This run uses the ASAP7 PDK with modified .lib files. The gates' delay, capacitance and power values were changed, so the results differ from those of the original ASAP7. The other PDK files (.lef, .gds, wire RC) are unchanged.

### src/rtl/uart_cmd_parser.sv
// Assembles 5-byte HEADER/CMD/ADDR/DATA/CSUM frames from the UART receive byte stream,
// checks the 8-bit checksum and the inter-byte timeout, and reports good and bad frames.
module uart_cmd_parser #(
  parameter logic [7:0]  HEADER         = 8'hAA,
  parameter int unsigned TIMEOUT_CYCLES = 24000,
  parameter int unsigned CNT_W          = 15
) (
  input  logic       clk_in,
  input  logic       rst_n_in,
  input  logic       rx_data_valid,
  input  logic [7:0] rx_data_in,
  output logic       cmd_valid,
  output logic [7:0] cmd_code,
  output logic [7:0] cmd_addr,
  output logic [7:0] cmd_data,
  output logic       frame_err,
  output logic [1:0] err_code,
  output logic       busy,
  output logic [7:0] good_cnt
);

  localparam logic [2:0] S_IDLE     = 3'd0;
  localparam logic [2:0] S_GET_CMD  = 3'd1;
  localparam logic [2:0] S_GET_ADDR = 3'd2;
  localparam logic [2:0] S_GET_DATA = 3'd3;
  localparam logic [2:0] S_GET_CSUM = 3'd4;

  localparam logic [1:0] ERR_NONE = 2'b00;
  localparam logic [1:0] ERR_CSUM = 2'b01;
  localparam logic [1:0] ERR_TOUT = 2'b10;

  localparam logic [CNT_W-1:0] CNT_LAST = CNT_W'(TIMEOUT_CYCLES - 1);
  localparam logic [CNT_W-1:0] CNT_ONE  = CNT_W'(1);

  logic [2:0]       state_q, state_d;
  logic [7:0]       f_cmd_q, f_cmd_d;
  logic [7:0]       f_addr_q, f_addr_d;
  logic [7:0]       f_data_q, f_data_d;
  logic [CNT_W-1:0] cnt_q, cnt_d;
  logic             cmd_valid_q, cmd_valid_d;
  logic             frame_err_q, frame_err_d;
  logic [1:0]       err_code_q, err_code_d;
  logic [7:0]       cmd_code_q, cmd_code_d;
  logic [7:0]       cmd_addr_q, cmd_addr_d;
  logic [7:0]       cmd_data_q, cmd_data_d;
  logic [7:0]       good_cnt_q, good_cnt_d;
  logic [7:0]       csum;
  logic             expired;

  // Carries out of bit 7 are discarded by the 8-bit result width.
  assign csum    = f_cmd_q + f_addr_q + f_data_q;
  assign expired = (cnt_q == CNT_LAST);

  always_comb begin
    state_d     = state_q;
    f_cmd_d     = f_cmd_q;
    f_addr_d    = f_addr_q;
    f_data_d    = f_data_q;
    cnt_d       = cnt_q;
    cmd_valid_d = 1'b0;
    frame_err_d = 1'b0;
    err_code_d  = err_code_q;
    cmd_code_d  = cmd_code_q;
    cmd_addr_d  = cmd_addr_q;
    cmd_data_d  = cmd_data_q;
    good_cnt_d  = good_cnt_q;

    if (state_q == S_IDLE) begin
      cnt_d = '0;
      if (rx_data_valid && (rx_data_in == HEADER)) begin
        state_d = S_GET_CMD;
      end
    end else if (rx_data_valid) begin
      // An arriving byte always beats a coincident timeout expiry.
      cnt_d = '0;
      case (state_q)
        S_GET_CMD: begin
          f_cmd_d = rx_data_in;
          state_d = S_GET_ADDR;
        end
        S_GET_ADDR: begin
          f_addr_d = rx_data_in;
          state_d  = S_GET_DATA;
        end
        S_GET_DATA: begin
          f_data_d = rx_data_in;
          state_d  = S_GET_CSUM;
        end
        default: begin
          state_d = S_IDLE;
          if (rx_data_in == csum) begin
            cmd_valid_d = 1'b1;
            cmd_code_d  = f_cmd_q;
            cmd_addr_d  = f_addr_q;
            cmd_data_d  = f_data_q;
            if (good_cnt_q != 8'hFF) begin
              good_cnt_d = good_cnt_q + 8'd1;
            end
          end else begin
            frame_err_d = 1'b1;
            err_code_d  = ERR_CSUM;
          end
        end
      endcase
    end else if (expired) begin
      state_d     = S_IDLE;
      cnt_d       = '0;
      frame_err_d = 1'b1;
      err_code_d  = ERR_TOUT;
    end else begin
      cnt_d = cnt_q + CNT_ONE;
    end
  end

  always_ff @(posedge clk_in) begin
    if (!rst_n_in) begin
      state_q     <= S_IDLE;
      f_cmd_q     <= '0;
      f_addr_q    <= '0;
      f_data_q    <= '0;
      cnt_q       <= '0;
      cmd_valid_q <= 1'b0;
      frame_err_q <= 1'b0;
      err_code_q  <= ERR_NONE;
      cmd_code_q  <= '0;
      cmd_addr_q  <= '0;
      cmd_data_q  <= '0;
      good_cnt_q  <= '0;
    end else begin
      state_q     <= state_d;
      f_cmd_q     <= f_cmd_d;
      f_addr_q    <= f_addr_d;
      f_data_q    <= f_data_d;
      cnt_q       <= cnt_d;
      cmd_valid_q <= cmd_valid_d;
      frame_err_q <= frame_err_d;
      err_code_q  <= err_code_d;
      cmd_code_q  <= cmd_code_d;
      cmd_addr_q  <= cmd_addr_d;
      cmd_data_q  <= cmd_data_d;
      good_cnt_q  <= good_cnt_d;
    end
  end

  assign cmd_valid = cmd_valid_q;
  assign frame_err = frame_err_q;
  assign err_code  = err_code_q;
  assign cmd_code  = cmd_code_q;
  assign cmd_addr  = cmd_addr_q;
  assign cmd_data  = cmd_data_q;
  assign good_cnt  = good_cnt_q;
  assign busy      = (state_q != S_IDLE);

endmodule
### config.mk
export PLATFORM = asap7
export DESIGN_NAME = uart_cmd_parser
export DESIGN_NICKNAME = d
export VERILOG_FILES = /design/src/rtl/uart_cmd_parser.sv
export SDC_FILE = /design/constraint.sdc
export NUM_CORES = 1
export LEC_CHECK = 0
export BUFFER_PORTS_ARGS = -buffer_cell BUFx4_ASAP7_75t_R
export CORE_MARGIN = 1
export CORE_UTILIZATION = 54
export CORNER = WC
export CTS_CLUSTER_DIAMETER = 10
export DETAILED_ROUTE_END_ITERATION = 10
export GPL_TIMING_DRIVEN = 0
export PLACE_DENSITY = 0.9
export SYNTH_ARGS = -nofsm -noshare
export SYNTH_HDL_FRONTEND = slang
export SYNTH_SLANG_ARGS = --single-unit
export WC_NLDM_LIB_FILES = /design/modified/asap7sc7p5t_AO_RVT_SS_nldm_211120.lib /design/modified/asap7sc7p5t_INVBUF_RVT_SS_nldm_220122.lib /design/modified/asap7sc7p5t_OA_RVT_SS_nldm_211120.lib /design/modified/asap7sc7p5t_SIMPLE_RVT_SS_nldm_211120.lib /design/modified/asap7sc7p5t_SEQ_RVT_SS_nldm_220123.lib
### constraint.sdc
# times in ps, capacitances in fF
create_clock -name clk_in -period 1510 [get_ports clk_in]
set_input_delay 151 -clock clk_in [delete_from_list [all_inputs] [get_ports clk_in]]
set_output_delay 151 -clock clk_in [all_outputs]
set_load 3 [all_outputs]
### asap7_excerpts/config.mk
# From asap7/config.mk (excerpt)
# A value set with ?= is a default, which the design's own settings replace.
export DONT_USE_CELLS          = *x1p*_ASAP7* *xp*_ASAP7*
export DONT_USE_CELLS          += SDF* ICG*
export IO_PLACER_H             ?= M4
export IO_PLACER_V             ?= M5
export PLACE_DENSITY ?= 0.60
export MIN_ROUTING_LAYER       ?= M2
export MIN_CLK_ROUTING_LAYER   ?= M4
export MAX_ROUTING_LAYER       ?= M7
### asap7_excerpts/tech.lef
# From asap7/lef/asap7_tech_1x_201209.lef (excerpt)
LAYER M1
  TYPE ROUTING ;
  DIRECTION VERTICAL ;
  PITCH 0.036 ;
  WIDTH 0.018 ;
END M1
LAYER M2
  TYPE ROUTING ;
  DIRECTION HORIZONTAL ;
  WIDTH 0.018 ;
  PITCH 0.045 0.036 ;
END M2
LAYER M3
  TYPE ROUTING ;
  DIRECTION VERTICAL ;
  PITCH 0.036 ;
  WIDTH 0.018 ;
END M3
LAYER M4
  TYPE ROUTING ;
  DIRECTION HORIZONTAL ;
  PITCH 0.048 ;
  WIDTH 0.024 ;
END M4
LAYER M5
  TYPE ROUTING ;
  DIRECTION VERTICAL ;
  PITCH 0.048 ;
  WIDTH 0.024 ;
END M5
LAYER M6
  TYPE ROUTING ;
  DIRECTION HORIZONTAL ;
  PITCH 0.064 ;
  WIDTH 0.032 ;
END M6
LAYER M7
  TYPE ROUTING ;
  DIRECTION VERTICAL ;
  PITCH 0.064 ;
  WIDTH 0.032 ;
  TYPE ROUTING ;
  DIRECTION VERTICAL ;
END M7
# From asap7/lef/asap7sc7p5t_28_R_1x_220121a.lef (excerpt)
SITE asap7sc7p5t
  CLASS CORE ;
  SIZE 0.054 BY 0.270 ;
END asap7sc7p5t
### asap7_excerpts/setRC.tcl
# From asap7/setRC.tcl (excerpt)
# kohm/um and fF/um, for estimates until the routed wires are extracted.
set_layer_rc -layer M2 -resistance 4.62311E-02 -capacitance 1.84542E-01
set_layer_rc -layer M3 -resistance 3.63251E-02 -capacitance 1.53955E-01
set_layer_rc -layer M4 -resistance 2.03083E-02 -capacitance 1.89434E-01
set_layer_rc -layer M5 -resistance 1.93005E-02 -capacitance 1.71593E-01
set_layer_rc -layer M6 -resistance 1.18619E-02 -capacitance 1.76146E-01
set_layer_rc -layer M7 -resistance 1.25311E-02 -capacitance 1.47030E-01
set_wire_rc -signal -resistance 3.23151E-02 -capacitance 1.73323E-01
set_wire_rc -clock -resistance 5.13971E-02 -capacitance 1.44549E-01
### asap7_excerpts/modified/cells.lib
/* Modified .lib (not the original ASAP7 values) */
/* An excerpt, not the whole library; the values are the modified ones that the flow read. Cells:
   for some kinds of gate, the type with the most total area after synthesis. Some cells of the
   worst setup path after layout are included. Some of that path's arcs have their delay table, with
   only the index points near the path's slews and loads. Of an arc's conditions, only those that
   set its delay on the path are kept. Further tables are examples, with their first few index
   points only. Units and nominal conditions, the same in each file, are given once. Other cells,
   attributes and tables are omitted. */
/* /design/modified/asap7sc7p5t_AO_RVT_SS_nldm_211120.lib (modified) */
library (asap7sc7p5t_AO_RVT_SS_nldm_211120) {
  delay_model : table_lookup;
  capacitive_load_unit (1,ff);
  leakage_power_unit : "1pW";
  time_unit : "1ps";
  voltage_unit : "1V";
  nom_voltage : 0.63;
  lu_table_template (delay_template_7x7_x1) {
    variable_1 : input_net_transition;
    variable_2 : total_output_net_capacitance;
  }
  cell (AOI221x1_ASAP7_75t_R) {
    area : 0.20412;
    leakage_power () {
      value : 2682.71;
    }
    pin (Y) {
      direction : output;
      function : "(!A1 * !B1 * !C) + (!A1 * !B2 * !C) + (!A2 * !B1 * !C) + (!A2 * !B2 * !C)";
      max_capacitance : 46.08;
      timing () {
        related_pin : "A2";
        timing_sense : negative_unate;
        timing_type : combinational;
        when : "(A1 * !B1 * !B2 * !C)";
        cell_fall (delay_template_7x7_x1) {
          index_1 ("80, 160, 320");
          index_2 ("1.44, 2.88");
          values ( \
            "58.7106, 76.2496", \
            "77.8786, 98.6246", \
            "107.308, 133.354" \
          );
        }
      }
    }
    pin (A1) {
      direction : input;
      capacitance : 0.861927;
    }
    pin (A2) {
      direction : input;
      capacitance : 0.814514;
    }
    pin (B1) {
      direction : input;
      capacitance : 0.863241;
    }
    pin (B2) {
      direction : input;
      capacitance : 0.821345;
    }
    pin (C) {
      direction : input;
      capacitance : 0.857452;
    }
  }
}
/* /design/modified/asap7sc7p5t_INVBUF_RVT_SS_nldm_220122.lib (modified) */
library (asap7sc7p5t_INVBUF_RVT_SS_nldm_211120) {
  lu_table_template (delay_template_7x7_x1) {
    variable_1 : input_net_transition;
    variable_2 : total_output_net_capacitance;
  }
  power_lut_template (power_template_7x7_x1) {
    variable_1 : input_transition_time;
    variable_2 : total_output_net_capacitance;
  }
  cell (BUFx2_ASAP7_75t_R) {
    area : 0.0729;
    leakage_power () {
      value : 2112.21;
    }
    pin (Y) {
      direction : output;
      function : "A";
      max_capacitance : 92.16;
      internal_power () {
        related_pin : "A";
        rise_power (power_template_7x7_x1) {
          index_1 ("5, 10");
          index_2 ("1.44, 2.88, 5.76");
          values ( \
            "0.123241, 0.128854, 0.133247", \
            "0.121537, 0.126962, 0.131402" \
          );
        }
      }
    }
    pin (A) {
      direction : input;
      capacitance : 0.4052;
    }
  }
  cell (BUFx6f_ASAP7_75t_R) {
    area : 0.1458;
    pin (Y) {
      direction : output;
      function : "A";
      max_capacitance : 184.32;
      timing () {
        related_pin : "A";
        timing_sense : positive_unate;
        timing_type : combinational;
        cell_fall (delay_template_7x7_x1) {
          index_1 ("20, 40, 80");
          index_2 ("2.88, 5.76");
          values ( \
            "41.1957, 46.0353", \
            "51.035, 55.9076", \
            "65.5236, 70.7625" \
          );
        }
      }
    }
    pin (A) {
      direction : input;
      capacitance : 0.895392;
    }
  }
  cell (INVx1_ASAP7_75t_R) {
    area : 0.04374;
    leakage_power () {
      value : 1421.39;
    }
    pin (Y) {
      direction : output;
      function : "!A";
      max_capacitance : 46.08;
      timing () {
        related_pin : "A";
        timing_sense : negative_unate;
        timing_type : combinational;
        cell_rise (delay_template_7x7_x1) {
          index_1 ("80, 160");
          index_2 ("0.72, 1.44, 2.88");
          values ( \
            "38.4911, 51.8422, 71.8906", \
            "50.4147, 68.9198, 96.933" \
          );
        }
      }
    }
    pin (A) {
      direction : input;
      capacitance : 0.665581;
    }
  }
}
/* /design/modified/asap7sc7p5t_OA_RVT_SS_nldm_211120.lib (modified) */
library (asap7sc7p5t_OA_RVT_SS_nldm_211120) {
  lu_table_template (delay_template_7x7_x1) {
    variable_1 : input_net_transition;
    variable_2 : total_output_net_capacitance;
  }
  cell (OA211x2_ASAP7_75t_R) {
    area : 0.11664;
    leakage_power () {
      value : 3456.87;
    }
    pin (Y) {
      direction : output;
      function : "(A1 * B * C) + (A2 * B * C)";
      max_capacitance : 92.16;
      timing () {
        related_pin : "A2";
        timing_sense : positive_unate;
        timing_type : combinational;
        cell_fall (delay_template_7x7_x1) {
          index_1 ("80, 160");
          index_2 ("1.44, 2.88");
          values ( \
            "143.912, 156.326", \
            "180.866, 194.254" \
          );
        }
      }
    }
    pin (A1) {
      direction : input;
      capacitance : 0.443468;
    }
    pin (A2) {
      direction : input;
      capacitance : 0.471775;
    }
    pin (B) {
      direction : input;
      capacitance : 0.357643;
    }
    pin (C) {
      direction : input;
      capacitance : 0.367653;
    }
  }
}
/* /design/modified/asap7sc7p5t_SIMPLE_RVT_SS_nldm_211120.lib (modified) */
library (asap7sc7p5t_SIMPLE_RVT_SS_nldm_211120) {
  lu_table_template (delay_template_7x7_x1) {
    variable_1 : input_net_transition;
    variable_2 : total_output_net_capacitance;
  }
  power_lut_template (power_template_7x7_x1) {
    variable_1 : input_transition_time;
    variable_2 : total_output_net_capacitance;
  }
  cell (AND2x2_ASAP7_75t_R) {
    area : 0.08748;
    leakage_power () {
      value : 3229.6;
    }
    pin (Y) {
      direction : output;
      function : "(A * B)";
      max_capacitance : 92.16;
    }
    pin (A) {
      direction : input;
      capacitance : 0.53252;
    }
    pin (B) {
      direction : input;
      capacitance : 0.583562;
    }
  }
  cell (AND5x2_ASAP7_75t_R) {
    area : 0.2916;
    pin (Y) {
      direction : output;
      function : "(A * B * C * D * E)";
      max_capacitance : 368.64;
      timing () {
        related_pin : "B";
        timing_sense : positive_unate;
        timing_type : combinational;
        cell_rise (delay_template_7x7_x1) {
          index_1 ("20, 40");
          index_2 ("5.76, 11.52");
          values ( \
            "126.7, 163.734", \
            "135.209, 172.236" \
          );
        }
      }
    }
    pin (A) {
      direction : input;
      capacitance : 1.10767;
    }
    pin (B) {
      direction : input;
      capacitance : 1.05327;
    }
    pin (C) {
      direction : input;
      capacitance : 1.08565;
    }
    pin (D) {
      direction : input;
      capacitance : 1.04956;
    }
    pin (E) {
      direction : input;
      capacitance : 1.033;
    }
  }
  cell (FAx1_ASAP7_75t_R) {
    area : 0.20412;
    leakage_power () {
      value : 5489.47;
    }
    pin (CON) {
      direction : output;
      function : "(!A * !B) + (!A * !CI) + (!B * !CI)";
      max_capacitance : 46.08;
    }
    pin (SN) {
      direction : output;
      function : "(A * B * !CI) + (A * !B * CI) + (!A * B * CI) + (!A * !B * !CI)";
      max_capacitance : 46.08;
      timing () {
        related_pin : "A";
        timing_sense : non_unate;
        timing_type : combinational;
        cell_fall (delay_template_7x7_x1) {
          index_1 ("20, 40, 80, 160");
          index_2 ("0.72, 1.44");
          values ( \
            "125.523, 170.089", \
            "135.871, 180.68", \
            "154.162, 200.214", \
            "182.217, 233.078" \
          );
        }
      }
    }
    pin (A) {
      direction : input;
      capacitance : 1.61416;
    }
    pin (B) {
      direction : input;
      capacitance : 1.76618;
    }
    pin (CI) {
      direction : input;
      capacitance : 1.34026;
    }
  }
  cell (NAND2x1_ASAP7_75t_R) {
    area : 0.08748;
    leakage_power () {
      value : 1254.48;
    }
    pin (Y) {
      direction : output;
      function : "(!A) + (!B)";
      max_capacitance : 46.08;
      timing () {
        related_pin : "A";
        timing_sense : negative_unate;
        timing_type : combinational;
        cell_rise (delay_template_7x7_x1) {
          index_1 ("5, 10");
          index_2 ("0.72, 1.44");
          values ( \
            "19.927, 26.2456", \
            "22.1158, 28.4886" \
          );
        }
      }
      internal_power () {
        related_pin : "B";
        rise_power (power_template_7x7_x1) {
          index_1 ("5, 10, 20");
          index_2 ("0.72, 1.44");
          values ( \
            "0.120771, 0.124548", \
            "0.11581, 0.12054", \
            "0.111959, 0.11451" \
          );
        }
      }
    }
    pin (A) {
      direction : input;
      capacitance : 0.869405;
    }
    pin (B) {
      direction : input;
      capacitance : 0.868977;
    }
  }
  cell (NOR2x1_ASAP7_75t_R) {
    area : 0.08748;
    leakage_power () {
      value : 2678.01;
    }
    pin (Y) {
      direction : output;
      function : "(!A * !B)";
      max_capacitance : 46.08;
      timing () {
        related_pin : "A";
        timing_sense : negative_unate;
        timing_type : combinational;
        cell_rise (delay_template_7x7_x1) {
          index_1 ("5, 10, 20");
          index_2 ("0.72, 1.44, 2.88");
          values ( \
            "22.0326, 29.3798, 43.9137", \
            "24.6113, 32.013, 46.6067", \
            "29.0755, 36.5324, 51.2149" \
          );
        }
      }
    }
    pin (A) {
      direction : input;
      capacitance : 1.04363;
    }
    pin (B) {
      direction : input;
      capacitance : 1.06078;
    }
  }
  cell (OR5x1_ASAP7_75t_R) {
    area : 0.11664;
    leakage_power () {
      value : 1885.59;
    }
    pin (Y) {
      direction : output;
      function : "(A) + (B) + (C) + (D) + (E)";
      max_capacitance : 46.08;
      timing () {
        related_pin : "A";
        timing_sense : positive_unate;
        timing_type : combinational;
        cell_rise (delay_template_7x7_x1) {
          index_1 ("5, 10");
          index_2 ("0.72, 1.44, 2.88");
          values ( \
            "33.7162, 40.947, 54.4547", \
            "36.2684, 43.5058, 57.0306" \
          );
        }
      }
    }
    pin (A) {
      direction : input;
      capacitance : 0.458905;
    }
    pin (B) {
      direction : input;
      capacitance : 0.413002;
    }
    pin (C) {
      direction : input;
      capacitance : 0.411534;
    }
    pin (D) {
      direction : input;
      capacitance : 0.41275;
    }
    pin (E) {
      direction : input;
      capacitance : 0.448086;
    }
  }
  cell (XNOR2x2_ASAP7_75t_R) {
    area : 0.16038;
    leakage_power () {
      value : 4034.35;
    }
    pin (Y) {
      direction : output;
      function : "(A * B) + (!A * !B)";
      max_capacitance : 92.16;
      timing () {
        related_pin : "B";
        timing_sense : negative_unate;
        timing_type : combinational;
        when : "!A";
        cell_rise (delay_template_7x7_x1) {
          index_1 ("80, 160");
          index_2 ("1.44, 2.88, 5.76");
          values ( \
            "84.2974, 91.6103, 105.097", \
            "98.9941, 106.361, 119.842" \
          );
        }
      }
    }
    pin (A) {
      direction : input;
      capacitance : 0.929257;
    }
    pin (B) {
      direction : input;
      capacitance : 0.884555;
    }
  }
}
/* /design/modified/asap7sc7p5t_SEQ_RVT_SS_nldm_220123.lib (modified) */
library (asap7sc7p5t_SEQ_RVT_SS_nldm_220123) {
  lu_table_template (delay_template_7x7) {
    variable_1 : input_net_transition;
    variable_2 : total_output_net_capacitance;
  }
  power_lut_template (passive_power_template_7x1) {
    variable_1 : input_transition_time;
  }
  cell (DFFHQNx1_ASAP7_75t_R) {
    area : 0.2916;
    leakage_power () {
      value : 3116.76;
    }
    pin (QN) {
      direction : output;
      function : "IQN";
      max_capacitance : 46.08;
      timing () {
        related_pin : "CLK";
        timing_sense : non_unate;
        timing_type : rising_edge;
        cell_fall (delay_template_7x7) {
          index_1 ("40, 80, 160");
          index_2 ("2.88, 5.76");
          values ( \
            "196.975, 233.562", \
            "217.375, 253.958", \
            "246.019, 282.605" \
          );
        }
      }
    }
    pin (CLK) {
      direction : input;
      capacitance : 0.41984;
      internal_power () {
        when : "(!D * !QN)";
        fall_power (passive_power_template_7x1) {
          index_1 ("5, 10");
          values ( \
            "0.302372, 0.300963" \
          );
        }
      }
    }
    pin (D) {
      direction : input;
      capacitance : 0.493242;
    }
    ff (IQN,IQNN) {
      clocked_on : "CLK";
      next_state : "!D";
    }
  }
}
(results with the modified .lib)
== Cells and area after synthesis, for the excerpt's cell types ==
Cells by type
  DFFHQNx1: number 78, total area 22.745 um^2
  NAND2x1: number 48, total area 4.199 um^2
  BUFx2: number 49, total area 3.572 um^2
  OA211x2: number 29, total area 3.383 um^2
  INVx1: number 72, total area 3.149 um^2
  AOI221x1: number 15, total area 3.062 um^2
  XNOR2x2: number 17, total area 2.726 um^2
  FAx1: number 8, total area 1.633 um^2
  AND2x2: number 18, total area 1.575 um^2
  OR5x1: number 11, total area 1.283 um^2
  NOR2x1: number 11, total area 0.962 um^2
  BUFx6f: number 5, total area 0.729 um^2
  AND5x2: number 2, total area 0.583 um^2
  other types (24): number 120, total area 13.647 um^2
  all cells: number 483, total area 63.248 um^2

== Slew, load and delay along the final worst setup path ==
Loads are pin plus wire capacitance. Wire resistance can move a delay away from a plain table lookup.
Start of the path
  path type: reg-to-reg
  clock arrival at the launching flip-flop: 136.2 ps
Arc by arc
  DFFHQNx1: pins CLK -> QN, edge in and out rise -> fall, wire delay to the input 0.0 ps, input transition 50.1 ps, output load 3.15 fF, cell delay 205.5 ps
  INVx1: pins A -> Y, edge in and out fall -> rise, wire delay to the input 0.3 ps, input transition 111.5 ps, output load 1.68 fF, cell delay 62.5 ps
  FAx1: pins A -> SN, edge in and out rise -> fall, wire delay to the input 0.1 ps, input transition 77.2 ps, output load 1.24 fF, cell delay 186.1 ps
  BUFx2: pins A -> Y, edge in and out fall -> fall, wire delay to the input 0.1 ps, input transition 134.4 ps, output load 2.05 fF, cell delay 90.3 ps
  BUFx2: pins A -> Y, edge in and out fall -> fall, wire delay to the input 0.1 ps, input transition 33.0 ps, output load 1.88 fF, cell delay 55.6 ps
  FAx1: pins A -> CON, edge in and out fall -> rise, wire delay to the input 0.2 ps, input transition 25.0 ps, output load 2.56 fF, cell delay 118.5 ps
  FAx1: pins CON -> SN, edge in and out rise -> fall, wire delay to the input 0.0 ps, input transition 233.6 ps, output load 1.01 fF, cell delay 109.9 ps
  XNOR2x2: pins B -> Y, edge in and out fall -> rise, wire delay to the input 0.1 ps, input transition 138.6 ps, output load 1.19 fF, cell delay 93.8 ps
  AND5x2: pins B -> Y, edge in and out rise -> rise, wire delay to the input 0.1 ps, input transition 31.7 ps, output load 2.24 fF, cell delay 109.0 ps
  AND5x2: pins A -> Y, edge in and out rise -> rise, wire delay to the input 0.3 ps, input transition 57.3 ps, output load 8.90 fF, cell delay 152.6 ps
  AOI221x1: pins A2 -> Y, edge in and out rise -> fall, wire delay to the input 1.2 ps, input transition 142.9 ps, output load 1.83 fF, cell delay 79.2 ps
  OA211x2: pins A2 -> Y, edge in and out fall -> fall, wire delay to the input 0.1 ps, input transition 89.9 ps, output load 1.12 fF, cell delay 145.7 ps
  BUFx6f: pins A -> Y, edge in and out fall -> fall, wire delay to the input 0.1 ps, input transition 45.9 ps, output load 0.52 fF, cell delay 49.1 ps
At the end point
  arrival: 1596.8 ps
  data required time: 1652.8 ps
  setup slack: 56.0 ps

(results with the modified .lib)
==> flow_metrics.tcl <==
set metrics [dict create \
    status "complete, no violations" \
    drt-m2-wl_um 415 \
    fin_ws_ps 56.0 \
    ant_nets 0 \
    design.core.area_um2 113 \
    power.density_mw_per_mm2 1020 \
    grt_pass1_vias 4110 \
    viasPerCell 6.84 \
    firstDrtPassIters 2 \
    peakVddDrop_uv 811 \
    hp-start "rx_data_valid" \
    leakage_uw 1.38 \
    yosysSeqAreaShare_pct 36.0 \
    grt_pass1_wl_um 1910 \
    n_antenna_cell 0 \
    syn_nets 502 \
    path_class "flop to flop" \
    min_delay_worst_endpoint "state_q[0]" \
    clkTransAtPathRegs_ps 50 \
    ys_async_sr_fraction_pct 0 \
    hold_path.class "primary input to flop" \
    ys_warn_count 1 \
    cts-root-buf "BUFx4" \
    arrival_ps 1597 \
    skew_ps 9.26 \
    hold_viol 0 \
    worstReg2RegEnd "err_code[0]" \
    holdPathStages 3 \
    place_ws_ps -60.3 \
    rsz0062_at_grt "no" \
    fmax_mhz 688 \
    io_pins 48 \
    num_rows 39 \
    htreeDepth 3 \
    numCtsBuffers 9 \
    yosysTopAreaCell "DFFHQNx1" \
    clock_path_buffers 2 \
    grt_max_degree 13 \
    syn_avg_cell_area_um2 0.131 \
    layout-drive-gt1-share_pct 39.4 \
    cts_resized 0 \
    drt_iter0_markers 80 \
    clock_latency_ps 136 \
    vias 4283 \
    die_area_um2 164 \
    power_uw 73.4 \
    clkSinkCount 78 \
    dp_hpwl_um 915 \
    regToRegSetupSlack_ps 56 \
    nNetsFinal 564 \
    synthDistinctLibCells 37 \
    wl_m4_um 127 \
    final.setup.tns_ps 0 \
    worst_r2r_path_depth 11 \
    max_slew.worst_pin.slew_ps 288 \
    min_period_ps 1454 \
    ys_ff_latch 78 \
    port_buffers 45 \
    slew_headroom_pct 9.90 \
    grt_overflow 0 \
    finalSetupViolations 0 \
    syn_to_final_growth_pct 14.3 \
    nFillCells 530 \
    synth-main-ff-cell "DFFHQNx1" \
    start_util_pct 55.9 \
    die_x_um 12.8 \
    syn_inst 483 \
    critPathRequiredTime_ps 1653 \
    synth_top_area_share_pct 36.0 \
    cap_violations 0 \
    cts_tree "done" \
    crit_fanout 9 \
    synthTopCellsByCount "DFFHQNx1 (78), INVx1 (72), BUFx2 (49)" \
    die_y_um 12.8 \
    start_kind "flop" \
    cp-end-kind "flop" \
    timing.rr.start "f_data_q[2]" \
    synth.most_common_cell "DFFHQNx1" \
    track_usage_pct 9.11 \
    wl_m3_um 630 \
    gp_congestion 0.603 \
    synth.area.top_cells "DFFHQNx1 (36%), NAND2x1 (6.6%), BUFx2 (5.6%), OA211x2 (5.3%), INVx1 (5.0%)" \
    period_share_pct 96.3 \
    synth_area_um2 63.2 \
    wl_um 1200 \
    slew_viol_final 0 \
    wl_per_cell_um 1.92 \
    route.detailed.drc 0 \
]
[sequential cells by signal (all words and copies together) (netlist names)]
signal / count
frame_err: 1
f_data_q: 8
cnt_q: 15
cmd_code: 8
f_cmd_q: 8
good_cnt: 8
err_code: 2
state_q: 3
f_addr_q: 8
cmd_addr: 8
cmd_data: 8
cmd_valid: 1
[power breakdown]
part           total [uW]  switching, uW  internal (uW)
combinational        11.3           5.86           4.29
sequential           33.3          0.586           32.5
clock                28.8           15.3           13.5
total                73.4           21.7           50.3
[area by class of cell]
cell class	count	area, um^2	area share (%)
Inverter	73	3.21	4.44
Clock buffer	12	1.55	2.14
Sequential cell	78	22.7	31.5
Tap cell	78	2.27	3.15
Buffer	63	5.09	7.04
Multi-Input combinational cell	269	32.2	44.6
Timing Repair Buffer	51	5.06	7.00
Clock inverter	2	0.146	0.202
[placed cells by master, fill, tap and decap left out, types with 8 or more instances in the layout]
cell type  instances
BUFx4             55
BUFx2             53
INVx1             72
DFFHQNx1          78
FAx1               8
OA211x2           29
BUFx3             11
AOI221x1          15
NAND2x1           48
AND4x1            12
OR3x1             14
XNOR2x2           17
AO21x1             9
AND3x1            17
AOI211x1          13
NOR2x1            11
OR2x2              8
OR5x1             11
AND2x2            18
[worst max-delay path by stage]
stage	start	cells past startpoint	endpoint
after floorplan	f_addr_q[2]	9	err_code[0]
after detailed placement	f_cmd_q[2]	11	err_code[0]
after CTS	f_data_q[1]	9	err_code[0]
after global routing	f_data_q[2]	11	err_code[0]
after global placement	f_cmd_q[2]	9	err_code[0]
final	f_data_q[2]	11	err_code[0]
[worst max-delay path, stage by stage (launching register included)]
cell      delay [ps]
DFFHQNx1         205
INVx1             62
FAx1             186
BUFx2             90
BUFx2             56
FAx1             228
XNOR2x2           94
AND5x2           109
AND5x2           153
AOI221x1          79
OA211x2          146
BUFx6f            49
[logic make-up after synthesis]
family,count (synthesis),synth area share [%]
simple gates,148,22.4
buf+inv,136,13.1
compound gates,85,18.8
xor+xnor,26,6.66
flops,78,36.0
fa+ha+maj,10,3.00
[per-stage QoR]
| stage | instance area [um^2] | hold slack (ps) | std cells | utilization [%] |
|---|---|---|---|---|
| 4_1_cts | 72.1 | 102 | 624 | 63.7 |
| 2_1_floorplan | 63.2 | 155 | 483 | - |
| 3_3_place_gp | 70.1 | 160 | 606 | 62.0 |
| 3_5_place_dp | 70.3 | 160 | 608 | 62.1 |
| 6_report | 72.3 | 106 | 626 | 63.9 |
| 5_1_grt | 72.3 | 101 | 626 | 63.9 |
[timing repair]
action / CTS / global route
setup endpoints to repair: 32 / 0
hold buffers: 0 / 0
setup buffers: 2 / 0
[routing by layer]
metal  share of wire [%]  global-route usage (%)
M2                    34                    19.2
M3                    52                    19.5
M4                    11                    3.28
M5                   2.5                    2.18
M6                     0                       0
M7                     0                       0
(Power assumes the default switching activity.)
